[src/rtl/dca_matrix_lsu_responder.sv]
// Matrix LSU responder: turns strided row instructions into memory requests
// and buffers in-order read responses for the row consumer.
module dca_matrix_lsu_responder #(
   parameter int BW_ADDR = 32,
   parameter int BW_ROW  = 256,
   parameter int DEPTH   = 4
) (
   input  logic               clk,
   input  logic               rstnn,
   input  logic               clear,
   input  logic               enable,
   input  logic               inst_valid,
   output logic               inst_ready,
   input  logic [BW_ADDR+21:0] inst,
   output logic               rdata_valid,
   input  logic               rdata_ready,
   output logic [BW_ROW-1:0]  rdata,
   output logic               rdata_last,
   input  logic               wdata_valid,
   output logic               wdata_ready,
   input  logic [BW_ROW-1:0]  wdata,
   output logic               mem_req_valid,
   input  logic               mem_req_ready,
   output logic               mem_req_write,
   output logic [BW_ADDR-1:0] mem_req_addr,
   output logic [BW_ROW-1:0]  mem_req_wdata,
   input  logic               mem_rsp_valid,
   input  logic [BW_ROW-1:0]  mem_rsp_data,
   output logic               idle
);

   localparam int AW = $clog2(DEPTH);
   localparam int CW = AW + 1;
   localparam int DW = AW + 4;
   localparam logic [CW:0] DEPTH_C = (CW+1)'(DEPTH);

   typedef enum logic [1:0] {IDLE, RD_ISSUE, WR_ISSUE} state_t;

   state_t state, state_n;

   logic [BW_ADDR-1:0] addr_q;
   logic [15:0]        stride_q;
   logic [4:0]         nrow_q;
   logic [4:0]         row_q;
   logic [CW-1:0]      out_q;
   logic [CW-1:0]      wp_q;
   logic [CW-1:0]      rp_q;
   logic [CW-1:0]      occ;
   logic [AW-1:0]      tp_q;
   logic [DW-1:0]      dis_q;
   logic [DEPTH-1:0]   last_mem;
   logic [BW_ROW-1:0]  data_mem [DEPTH];

   logic        act;
   logic        accept;
   logic        req_hs;
   logic        rd_hs;
   logic        row_last;
   logic        empty;
   logic        rsp_keep;
   logic        pop;
   logic        room;
   logic [CW:0] in_use;
   logic [4:0]  inst_nrow;

   assign act       = enable & ~clear;
   assign occ       = wp_q - rp_q;
   assign empty     = (occ == '0);
   assign in_use    = {1'b0, out_q} + {1'b0, occ};
   assign room      = (in_use < DEPTH_C);
   assign row_last  = (row_q == nrow_q - 5'd1);
   assign rsp_keep  = mem_rsp_valid & (dis_q == '0);
   assign accept    = inst_valid & inst_ready;
   assign req_hs    = mem_req_valid & mem_req_ready;
   assign rd_hs     = req_hs & (state == RD_ISSUE);
   assign pop       = rdata_valid & rdata_ready;
   assign inst_nrow = (inst[5:2] == 4'd0) ? 5'd16 : {1'b0, inst[5:2]};

   assign mem_req_addr = addr_q;
   assign rdata_valid  = act & ~empty;
   assign rdata        = empty ? '0 : data_mem[rp_q[AW-1:0]];
   assign rdata_last   = ~empty & last_mem[rp_q[AW-1:0]];
   assign idle = (state == IDLE) & empty & (out_q == '0) & (dis_q == '0);

   always_comb begin
      state_n       = state;
      inst_ready    = 1'b0;
      mem_req_valid = 1'b0;
      mem_req_write = 1'b0;
      mem_req_wdata = '0;
      wdata_ready   = 1'b0;
      unique case (state)
         IDLE: begin
            inst_ready = act;
            if (accept) begin
               unique case (1'b1)
                  (inst[1:0] == 2'd0): state_n = RD_ISSUE;
                  (inst[1:0] == 2'd1): state_n = WR_ISSUE;
                  default:             state_n = IDLE;
               endcase
            end
         end
         RD_ISSUE: begin
            mem_req_valid = act & room;
            if (req_hs & row_last) state_n = IDLE;
         end
         WR_ISSUE: begin
            mem_req_valid = act & wdata_valid;
            wdata_ready   = act & mem_req_ready;
            mem_req_write = 1'b1;
            mem_req_wdata = wdata;
            if (req_hs & row_last) state_n = IDLE;
         end
         default: state_n = IDLE;
      endcase
      if (clear) state_n = IDLE;
   end

   always_ff @(posedge clk or negedge rstnn) begin
      if (!rstnn) begin
         state    <= IDLE;
         addr_q   <= '0;
         stride_q <= '0;
         nrow_q   <= 5'd1;
         row_q    <= '0;
         out_q    <= '0;
         wp_q     <= '0;
         rp_q     <= '0;
         tp_q     <= '0;
         dis_q    <= '0;
         last_mem <= '0;
      end else begin
         state <= state_n;
         if (clear) begin
            row_q <= '0;
            out_q <= '0;
            wp_q  <= '0;
            rp_q  <= '0;
            tp_q  <= '0;
            // in-flight reads become dropped responses
            dis_q <= dis_q + DW'(out_q) - DW'(mem_rsp_valid);
         end else begin
            if (accept) begin
               addr_q   <= inst[BW_ADDR+21:22];
               stride_q <= inst[21:6];
               nrow_q   <= inst_nrow;
               row_q    <= '0;
            end else if (req_hs) begin
               addr_q <= addr_q + BW_ADDR'(stride_q);
               row_q  <= row_q + 5'd1;
            end
            // last tag reserved in the slot this response will land in
            if (rd_hs) begin
               last_mem[tp_q] <= row_last;
               tp_q           <= tp_q + 1'b1;
            end
            out_q <= out_q + CW'(rd_hs) - CW'(rsp_keep);
            if (mem_rsp_valid & (dis_q != '0)) dis_q <= dis_q - 1'b1;
            if (rsp_keep) wp_q <= wp_q + 1'b1;
            if (pop) rp_q <= rp_q + 1'b1;
         end
      end
   end

   always_ff @(posedge clk) begin
      if (rsp_keep & ~clear) data_mem[wp_q[AW-1:0]] <= mem_rsp_data;
   end

endmodule
[config.mk]
export PLATFORM = asap7
export DESIGN_NAME = dca_matrix_lsu_responder
export DESIGN_NICKNAME = d
export VERILOG_FILES = /design/src/rtl/dca_matrix_lsu_responder.sv
export SDC_FILE = /design/constraint.sdc
export NUM_CORES = 1
export LEC_CHECK = 0
export ABC_AREA = 1
export BUFFER_PORTS_ARGS = -buffer_cell BUFx2_ASAP7_75t_R
export CORE_MARGIN = 1
export CORE_UTILIZATION = 57
export CORNER = TC
export CTS_CLUSTER_DIAMETER = 30
export DETAILED_ROUTE_END_ITERATION = 7
export HOLD_SLACK_MARGIN = 15.0
export PLACE_DENSITY = 0.87
export SLEW_MARGIN = 40
export SYNTH_ARGS = -nofsm -noshare
export SYNTH_HDL_FRONTEND = slang
export SYNTH_SLANG_ARGS = --single-unit
[constraint.sdc]
# times in ps, capacitances in fF
create_clock -name clk -period 644 [get_ports clk]
set_clock_uncertainty 5 [all_clocks]
set_input_delay 193.2 -clock clk [delete_from_list [all_inputs] [get_ports clk]]
set_output_delay 193.2 -clock clk [all_outputs]
set_load 2 [all_outputs]
==> flow_summary_export.csv, run 1 <==
group,metric,value,unit
run_status,outcome,"finished with violations",
run_status,violations,"setup timing",
synthesis,synthSimpleGateAreaFrac,0.1703,
clock_tree,cts_tree,"built",
final_layout,syn_to_final_growth,13.73,%
synthesis,synth_compound_area_frac,0.2910,
critical_path,cpPeakStageDelay,81,ps
detailed_routing,wl_m2,7277,um
synthesis,synth_comb_area_leader,"compound AO/OA/AOI/OAI gates",
synthesis,netlist_area,770.1,sq um
sta,fmax,1438,MHz
critical_path,cp_max_fo,68,
critical_path,arrival,497,ps
power,vdd_drop_max,0.003461,V
floorplanning,dieArea,0.001502,sq mm
sta,tightest_slew,268.1,ps
critical_path,critPathKind,"reg2out",
clock_tree,htree_num_levels,2,
place,hpwl,18920,um
clock_tree,cts-root-buf,"BUFx8",
global_route,grt_max_degree,201,
detailed_routing,ant_nets,0,
power,p_leak,900.6,nW
critical_path,cp_slowest_cell,"BUFx8",
global_route,grt_pass1_wl,34380,um
sta,fin_crit_sh,1.080,
final_layout,antennaDiodeCount,0,
sta,min_period,695.6,ps
global_route,grtUsageTotal,0.1913,
synthesis,ys_seq_area_frac,0.4276,
final_layout,nets,7486,
final_layout,design_area,875.9,sq um
critical_path,end_kind,"primary output",
final_layout,fillers,6293,
final_layout,drive_gt1_frac,0.2789,
place,gp_congestion,1.136,
synthesis,yosys.cell_types.count,43,
critical_path,cp_num_buf_inv,4,
detailed_routing,vias,59654,
floorplanning,die-width,38.76,um
sta,fin_ws,-51.64,ps
critical_path,start_kind,"flip-flop",
critical_path,cp_cell_sequence,"BUFx6f > BUFx10 > BUFx8 > AO21x1 > AOI21x1 > OA21x2 > BUFx2",
detailed_routing,wl_m3,9369,um
global_route,grt_pass1_vias,51279,
final_layout,instances_no_fill,7290,
floorplanning,start_util,0.5754,
detailed_routing,drtIter0Drc,1564,
critical_path,crit_family,"buffers and inverters",
sta,hold_violations,0,
clock_tree,clk_pin_slew,17,ps
sta,slew_headroom,0.1620,
place,placed_area,829.9,sq um
detailed_routing,wl_m4,6400,um
floorplanning,die_y,38.76,um
synthesis,ys_async_sr_fraction,0.07330,
synthesis,synth_cells,5963,
hold_path,worst_hold_path_type,"reg2reg",
clock_tree,numCtsBuffers,57,
synthesis,syn_area_per_cell,0.1291,sq um
floorplanning,rows,135,
clock_tree,clock_latency,111,ps
detailed_routing,wl_per_cell,3.476,um
run,drv_cap,0,
detailed_routing,first_pass_iters,6,
floorplanning,core,0.001338,sq mm
sta,slew_violations,0,
floorplanning,ios,1126,
detailed_routing,drc,0,
synthesis,synth_xor_area_frac,0.01147,
place,place_inst,7129,
global_route,overflow,0,
sta,setup-violations-final,162,
synthesis,yosysWarnings,1,
detailed_routing,wl,25340,um
detailed_routing,vias_per_cell,8.183,
power,p_per_area,6178,mW/mm^2
final_layout,final_cell_mix,"AO21x1 (1,170), NOR2x1 (1,088), BUFx2 (1,057)",
clock_tree,cts_buffer_depth,3,
sta,rsz0062_at_grt,"true",
synthesis,ys.flop_type,"DFFHQNx1",
final_layout,final_common_cell,"AO21x1",
clock_tree,clkSinkCount,1105,
critical_path,r2r_setup_slack,96,ps
synthesis,yosys_register_bits,1105,
synthesis,synth_fa_ha_area_frac,0.002272,
critical_path,critPathRequiredTime,446,ps
place,io_buffers,1125,
## worst register-to-register path, stage by stage (launching register included)
cell and delay (ps):
DFFASRHQNx1 66, INVx2 15, NOR2x1 15, FAx1 39, INVx1 19, AO21x1 24
OA21x2 24, AO21x1 27, NAND2x1 25, NOR2x2 54, INVx1 107, NOR2x1 56
XOR2x2 40, AOI21x1 12
## registers in the layout (all words and copies together) (netlist names)
register	cells
out_q	3
wp_q	3
tp_q	2
rp_q	3
dis_q	6
state	2
nrow_q	5
last_mem	4
row_q	5
stride_q	16
mem_req_addr	32
data_mem	1024
## Yosys cell counts (2+ instances only)
| library cell | n | area [sq um] |
|---|---|---|
| AO21x1 | 1170 | 102.4 |
| NOR2x1 | 1090 | 95.35 |
| DFFHQNx1 | 1024 | 298.6 |
| INVx1 | 599 | 26.20 |
| BUFx2 | 299 | 21.80 |
| AOI21x1 | 286 | 33.36 |
| AND3x1 | 280 | 24.49 |
| OA21x2 | 276 | 28.17 |
| AO22x1 | 260 | 34.12 |
| AO21x2 | 156 | 15.92 |
| DFFASRHQNx1 | 81 | 30.71 |
| BUFx3 | 61 | 5.336 |
| NAND2x1 | 52 | 4.549 |
| BUFx12f | 46 | 12.07 |
| BUFx6f | 46 | 6.707 |
| OAI21x1 | 41 | 4.782 |
| XOR2x2 | 35 | 5.613 |
| AND2x2 | 33 | 2.887 |
| BUFx4f | 20 | 2.333 |
| XNOR2x2 | 19 | 3.047 |
| AOI22x1 | 17 | 2.479 |
| AO221x1 | 11 | 1.604 |
| OR3x1 | 7 | 0.6124 |
| AND4x1 | 6 | 0.6124 |
| FAx1 | 6 | 1.225 |
| INVx2 | 5 | 0.2916 |
| OR4x1 | 5 | 0.5103 |
| MAJx2 | 4 | 0.5249 |
| NOR2x2 | 4 | 0.5832 |
| OAI22x1 | 4 | 0.5832 |
| OR2x2 | 4 | 0.3499 |
| AO32x1 | 2 | 0.2333 |
| AOI221x1 | 2 | 0.4082 |
| NAND2x2 | 2 | 0.2916 |
| NAND3x1 | 2 | 0.3208 |
## final timing paths
check / start / end / cells after the start
hold reg to reg: last_mem[2] / last_mem[2] / 1
setup / recovery: rp_q[0] / rdata[72] / 7
hold / removal: last_mem[2] / last_mem[2] / 1
min in group asynchronous: rstnn / mem_req_addr[24] / 1
setup reg to reg: wp_q[0] / mem_req_addr[19] / 13
max in group asynchronous: rstnn / mem_req_addr[3] / 2
## routing by layer
metal,vias up,share of wire,track usage
M1,21502,-,-
M2,30971,0.29,0.3994
M3,5947,0.37,0.2961
M4,1058,0.25,0.1803
M5,168,0.055,0.05469
M6,8,0.035,0.05745
M7,-,0.00032,0
## area by class of cell
cell class              count  area, sq um  share of cell area
well taps                 338        9.856             0.01125
inverters                 604        26.75             0.03055
flip-flops and latches   1105        329.3              0.3760
repair buffers           1275        113.8              0.1299
multi-input cells        3780        366.2              0.4181
clock inverters            22        3.295            0.003762
clock buffers              84        23.08             0.02635
tie cells                  81        3.543            0.004045
repair inverters            1      0.05832          0.00006659
## timing repair
action,CTS,global route
hold buffers,0,0
pin swaps,7,7
endpoints found under the setup margin,258,373
setup buffers,7,9
resized for setup,121,102
cloned,9,22
## through the flow
step	utilization	hold slack, ps	total power, mW	setup slack [ps]	TNS (ps)
after floorplan	-	49.76	3.595	38.47	0
after global placement	0.6197	51.94	3.884	40.76	0
after detailed placement	0.6200	52.84	3.900	33.25	0
after CTS	0.6441	52.43	5.366	-19.46	-2896
after global routing	0.6544	53.89	5.511	-46.92	-5816
final	0.6544	52.79	5.411	-51.64	-3034
## power by group
part           total [mW]  internal [mW]  switching [mW]
logic                1.37          0.703           0.668
clock network        1.52          0.779           0.738
registers            2.52           2.36           0.167
## logic make-up after synthesis
logic type | after synthesis
flops | 1105
other cells | 1
xor+xnor | 55
simple gates | 1489
buf+inv | 1077
compound gates | 2226
fa+ha+maj | 10
Power figures use the tool's default switching activity.
==> run 2: changes to the inputs <==
--- a/config.mk
+++ b/config.mk
@@ -7,5 +7,5 @@
 export LEC_CHECK = 0
 export ABC_AREA = 1
-export BUFFER_PORTS_ARGS = -buffer_cell BUFx2_ASAP7_75t_R
+export BUFFER_PORTS_ARGS = -buffer_cell BUFx3_ASAP7_75t_R
 export CORE_MARGIN = 1
 export CORE_UTILIZATION = 57
==> constraint.sdc (replaced) <==
# times in ps, capacitances in fF
create_clock -name clk -period 644 [get_ports clk]
set_clock_uncertainty 5 [all_clocks]
set_input_delay 0 -clock clk [delete_from_list [all_inputs] [get_ports clk]]
set_output_delay 0 -clock clk [all_outputs]
set_load 2 [all_outputs]
==> run 2 against run 1 <==
The run still ends with setup timing unresolved. Largest power group unchanged. Clock power is 6% higher. Critical endpoint is now mem_req_addr[26]. Largest cell class unchanged. Flip-flop and latch count stayed put. Cell area is 24% higher. Sequential power is 2% higher. Sequential share of layout area is 7.3 points lower. Hold slack worse by 30 ps. Highest routed layer unchanged. Worst setup slack better by 49 ps. Clock-buffer cell count is 5 higher. Utilization is 16 points higher.
==> flow_summary_export.csv, run 2 (same netlist as run 1, synthesis figures left out) <==
group,metric,value,unit
run_status,outcome,"finished with violations",
run_status,violations,"setup timing",
clock_tree,clock_latency,113,ps
clock_tree,cts_tree,"built",
detailed_routing,first_pass_iters,8,
critical_path,cp_cell_sequence,"INVx1 > NOR2x1 > FAx1 > INVx1 > OA21x2 > OA21x2 > AO21x1 > NAND2x1 > NOR2x2 > BUFx2 > BUFx3 > NOR2x1 > BUFx3 > INVx1 > OAI21x1 > BUFx2 > OAI21x1 > BUFx2",
final_layout,final_common_cell,"BUFx2",
critical_path,cp_max_fo,27,
sta,slew_violations,0,
floorplanning,rows,135,
detailed_routing,wl_m4,8627,um
hold_path,worst_hold_path_type,"in2reg",
floorplanning,ios,1126,
global_route,grt_pass1_wl,40810,um
critical_path,end_kind,"flip-flop",
final_layout,utilization,0.8118,
global_route,grtUsageTotal,0.2254,
detailed_routing,wl_m3,16160,um
detailed_routing,wl_m2,8308,um
critical_path,crit_path_start,"wp_q[0]",
sta,timing.hold.ws,22.43,ps
clock_tree,hold_buffers,1451,
sta,fin_crit_sh,1.005,
floorplanning,start_util,0.5754,
critical_path,worst_r2r_endpoint,"mem_req_addr[26]",
critical_path,critPathRequiredTime,737,ps
sta,setup_tns,-3.022,ps
sta,slew_headroom,0.2254,
critical_path,r2r_setup_slack,-3,ps
clock_tree,clk_pin_slew,21,ps
final_layout,antennaDiodeCount,0,
place,gp_congestion,1.097,
detailed_routing,ant_nets,0,
sta,min_period,647.0,ps
floorplanning,dieArea,0.001502,sq mm
floorplanning,die_y,38.76,um
power,finalPower,6.062,mW
critical_path,reg2reg_from,"wp_q[0]",
clock_tree,htree_num_levels,2,
clock_tree,cts_buffer_depth,3,
place,io_buffers,1125,
place,hpwl,18190,um
detailed_routing,wl_per_cell,3.782,um
final_layout,fillers,3132,
global_route,grt_pass1_vias,62338,
detailed_routing,vias_per_cell,8.501,
power,vdd_drop_max,0.003912,V
final_layout,design_area,0.001087,sq mm
detailed_routing,vias,85208,
place,place_ws,97.35,ps
sta,hold_violations,0,
sta,fmax,1546,MHz
critical_path,cp_slowest_cell,"DFFASRHQNx1",
clock_tree,cts_resized,0,
clock_tree,numCtsBuffers,57,
clock_tree,postCtsSetupBuffers,0,
detailed_routing,drc,0,
final_layout,instances_no_fill,10023,
hold_path,worstHoldPathCells,8,
clock_tree,clkSinkCount,1105,
final_layout,largest_reg_flops,1024,
sta,tightest_slew,247.9,ps
critical_path,crit_family,"buffers and inverters",
place,placed_area,849.5,sq um
sta,fin_ws,-3.022,ps
power,p_leak,1153,nW
power,p_per_area,5579,mW/mm^2
critical_path,cpPeakStageDelay,83,ps
floorplanning,core,0.001338,sq mm
final_layout,nets,10222,
global_route,overflow,0,
hold_path,hp-start,"mem_rsp_data[7]",
final_layout,drive_gt1_frac,0.4813,
detailed_routing,drtIter0Drc,2952,
final_layout,syn_to_final_growth,41.09,%
sta,setup-violations-final,1,
place,place_inst,7136,
critical_path,r2r_cells,18,
hold_path,holdPathEnd,"data_mem[0][7]",
global_route,grt_max_degree,127,
critical_path,start_kind,"flip-flop",
critical_path,cp_num_buf_inv,8,
detailed_routing,wl,37900,um
final_layout,final_cell_mix,"BUFx2 (2,765), BUFx3 (1,175), AO21x1 (1,170)",
run,drv_cap,0,
critical_path,arrival,740,ps
floorplanning,die-width,38.76,um
clock_tree,cts-root-buf,"BUFx8",
critical_path,critPathKind,"reg2reg",
run 2: cell count changes in the layout (fill, tap and decap cells not counted), moves of 4 or more:
| cell | before | now |
|---|---|---|
| BUFx16f | 68 | 64 |
| BUFx6f | 96 | 29 |
| BUFx2 | 1057 | 2765 |
| BUFx8 | 14 | 6 |
| BUFx10 | 22 | 18 |
| BUFx3 | 62 | 1175 |
| AO22x2 | 8 | 0 |
| AO22x1 | 252 | 260 |
| BUFx24 | 14 | 27 |
| BUFx12f | 17 | 6 |
run 2: power breakdown:
part           leakage, nW  internal (mW)  switching, mW
registers              232           2.35          0.206
logic                  880           1.01          0.886
clock network         40.3          0.820          0.787
total                 1150           4.18           1.88
run 2: how the worst max path moves through the flow:
stage                       end  slack (ps)  cells past startpoint
2_1_floorplan          out_q[1]         106                     16
3_3_place_gp   mem_req_addr[27]          99                     15
3_5_place_dp   mem_req_addr[27]          97                     15
4_1_cts              rdata[223]          54                     10
5_1_grt        mem_req_addr[26]          -3                     18
6_report       mem_req_addr[26]          -3                     18
run 2: worst min-delay path, stage by stage:
cell,delay [ps]
BUFx2,16
BUFx2,18
BUFx2,19
BUFx3,16
BUFx2,17
BUFx2,18
BUFx2,22
AO21x1,22
run 2: routing by layer:
layer / vias to the layer above / share of wire / global-route usage
M1: 26970 / - / -
M2: 41107 / 0.22 / 0.4271
M3: 13124 / 0.43 / 0.3912
M4: 3462 / 0.23 / 0.1879
M5: 528 / 0.094 / 0.08549
M6: 17 / 0.032 / 0.06062
M7: - / 0.00029 / 0.00003705
run 2: area by class of cell:
type / instances / area, sq um / share of cell area
Tap cell: 338 / 9.856 / 0.009071
Inverter: 604 / 26.67 / 0.02454
Sequential cell: 1105 / 329.3 / 0.3031
Multi-Input combinational cell: 3780 / 365.9 / 0.3367
Clock buffer: 89 / 24.49 / 0.02254
Tie cell: 81 / 3.543 / 0.003261
Clock inverter: 14 / 2.537 / 0.002335
Timing Repair Buffer: 4012 / 324.2 / 0.2984
==> run 3: changes to the inputs <==
--- a/config.mk
+++ b/config.mk
@@ -14,4 +14,5 @@
 export DETAILED_ROUTE_END_ITERATION = 7
 export HOLD_SLACK_MARGIN = 15.0
+export MAX_ROUTING_LAYER = M5
 export PLACE_DENSITY = 0.87
 export SLEW_MARGIN = 40
==> constraint.sdc (replaced) <==
# times in ps, capacitances in fF
create_clock -name clk -period 644 [get_ports clk]
set_clock_uncertainty 5 [all_clocks]
set_input_delay 96.6 -clock clk [delete_from_list [all_inputs] [get_ports clk]]
set_output_delay 96.6 -clock clk [all_outputs]
set_load 2 [all_outputs]
==> run 3 against run 2 <==
The flow now finishes without violations. Critical path depth down 9. Hold slack worse by 2.4 ps. First-iteration DRC count down 44%. Highest routed layer is now M5.
==> flow_summary_export.csv, run 3 (same netlist as run 1, synthesis figures left out) <==
group,metric,value,unit
detailed_routing,vias,63551,
hold_path,worst_hold_path_type,"in2reg",
floorplanning,ios,1126,
final_layout,design_area,927.3,sq um
power,vdd_drop_max,0.003574,V
detailed_routing,wl_m2,9009,um
detailed_routing,first_pass_iters,4,
detailed_routing,drtIter0Drc,1641,
clock_tree,clkSinkCount,1105,
sta,fin_ws,11.09,ps
final_layout,seq_area,329.3,sq um
global_route,grt_pass1_vias,54811,
run_status,outcome,"finished, final reports clean",
critical_path,arrival,531,ps
critical_path,critPathRequiredTime,542,ps
sta,hold_violations,0,
clock_tree,cts-root-buf,"BUFx8",
sta,slew_violations,0,
floorplanning,dieArea,0.001502,sq mm
global_route,grt_pass1_wl,38040,um
final_layout,syn_to_final_growth,20.41,%
sta,tightest_slew,218.6,ps
final_layout,final_common_cell,"AO21x1",
final_layout,drive_gt1_frac,0.3328,
critical_path,cp_cell_sequence,"INVx4 > BUFx4 > BUFx6f > BUFx16f > BUFx12f > AO21x1 > AOI21x1 > OA21x2 > BUFx3",
place,placed_area,847.3,sq um
detailed_routing,drc,0,
critical_path,cp_slowest_cell,"DFFASRHQNx1",
detailed_routing,wl,27900,um
place,hpwl,21010,um
sta,fmax,1580,MHz
clock_tree,clock_latency,114,ps
clock_tree,htree_num_levels,2,
critical_path,start_kind,"flip-flop",
detailed_routing,wl_m3,11350,um
floorplanning,start_util,0.5754,
critical_path,end_kind,"primary output",
final_layout,largest_reg_flops,1024,
sta,min_period,632.9,ps
place,gp_congestion,1.102,
detailed_routing,wl_m4,5783,um
floorplanning,rows,135,
final_layout,antennaDiodeCount,0,
critical_path,cpPeakStageDelay,86,ps
final_layout,final_cell_mix,"AO21x1 (1,170), BUFx3 (1,155), NOR2x1 (1,090)",
global_route,grt_max_degree,158,
place,place_ws,85.12,ps
place,io_buffers,1125,
critical_path,critPathKind,"reg2out",
final_layout,multi_input_area,365.9,sq um
sta,slew_headroom,0.3168,
final_layout,nets,8064,
floorplanning,die-width,38.76,um
final_layout,fillers,5993,
global_route,overflow,0,
run,drv_cap,0,
clock_tree,numCtsBuffers,55,
detailed_routing,vias_per_cell,8.079,
global_route,grtUsageTotal,0.2783,
power,p_leak,965.0,nW
detailed_routing,ant_nets,0,
critical_path,cp_max_fo,56,
floorplanning,die_y,38.76,um
floorplanning,core,0.001338,sq mm
clock_tree,cts_buffer_depth,3,
sta,setup-violations-final,0,
clock_tree,cts_tree,"built",
power,p_per_area,5925,mW/mm^2
sta,fin_crit_sh,0.9828,
clock_tree,clk_pin_slew,22,ps
detailed_routing,wl_per_cell,3.546,um
-- run 3: cell count changes in the layout (fill, tap and decap cells not counted), sizes merged --
cell  delta
BUF   -2161
INV      +4
-- run 3: final timing paths --
kind                                    from  slack, ps          endpoint  depth (start not counted)
hold / removal             mem_rsp_data[232]         20  data_mem[3][232]                          3
hold reg to reg                  last_mem[2]         51       last_mem[2]                          1
min in group asynchronous              rstnn         34  mem_req_addr[22]                          5
max in group asynchronous              rstnn        506           wp_q[1]                          7
setup reg to reg                     wp_q[0]        136  mem_req_addr[17]                         14
setup / recovery                     rp_q[1]         11        rdata[254]                          9
-- run 3: area by class of cell --
class                   count  area share
well taps                 338     0.01063
clock buffers              84     0.02399
tie cells                  81    0.003821
flip-flops and latches   1105      0.3551
clock inverters            18    0.003176
inverters                 604     0.02904
repair buffers           1856      0.1796
multi-input cells        3780      0.3946
-- run 3: worst max-delay path, delay by kind of cell, from the launching register on --
kind / cells / cell delay (ps)
AOI/OAI and AO/OA: 3 / 78
buffers and inverters: 6 / 201
DFF: 1 / 86
-- run 3: stage by stage --
| step | utilization | TNS, ps | hold slack (ps) | instances | total power, mW |
|---|---|---|---|---|---|
| final | 0.6928 | 0 | 20.07 | 7866 | 5.494 |
| after global placement | 0.6300 | 0 | 51.64 | 7103 | 3.958 |
| after global routing | 0.6928 | -0.4881 | 15.01 | 7866 | 5.593 |
| after floorplan | - | 0 | 49.76 | 6043 | 3.595 |
| after CTS | 0.6847 | 0 | 15.04 | 7812 | 5.449 |
| after detailed placement | 0.6331 | 0 | 52.49 | 7114 | 3.973 |
-- run 3: what timing repair did --
item / in CTS / in global routing
cloned: 0 / 1
hold endpoints to repair: 1131 / 52
hold buffers: 596 / 28
setup endpoints to repair: 216 / 178
resized for setup: 10 / 5
setup buffers: 0 / 6
-- run 3: power breakdown --
part	leakage [nW]	total (mW)	switching, mW	internal, mW
combinational	696	1.49	0.708	0.786
clock	37.3	1.48	0.732	0.745
sequential	232	2.52	0.169	2.35
-- run 3: routing by layer --
layer / vias up / part of all wire / track usage
M7: - / 0 / -
M1: 22656 / - / -
M6: 0 / 0 / -
M5: 0 / 0.063 / 0.07463
M3: 6205 / 0.41 / 0.3677
M2: 33784 / 0.32 / 0.4761
M4: 906 / 0.21 / 0.1480
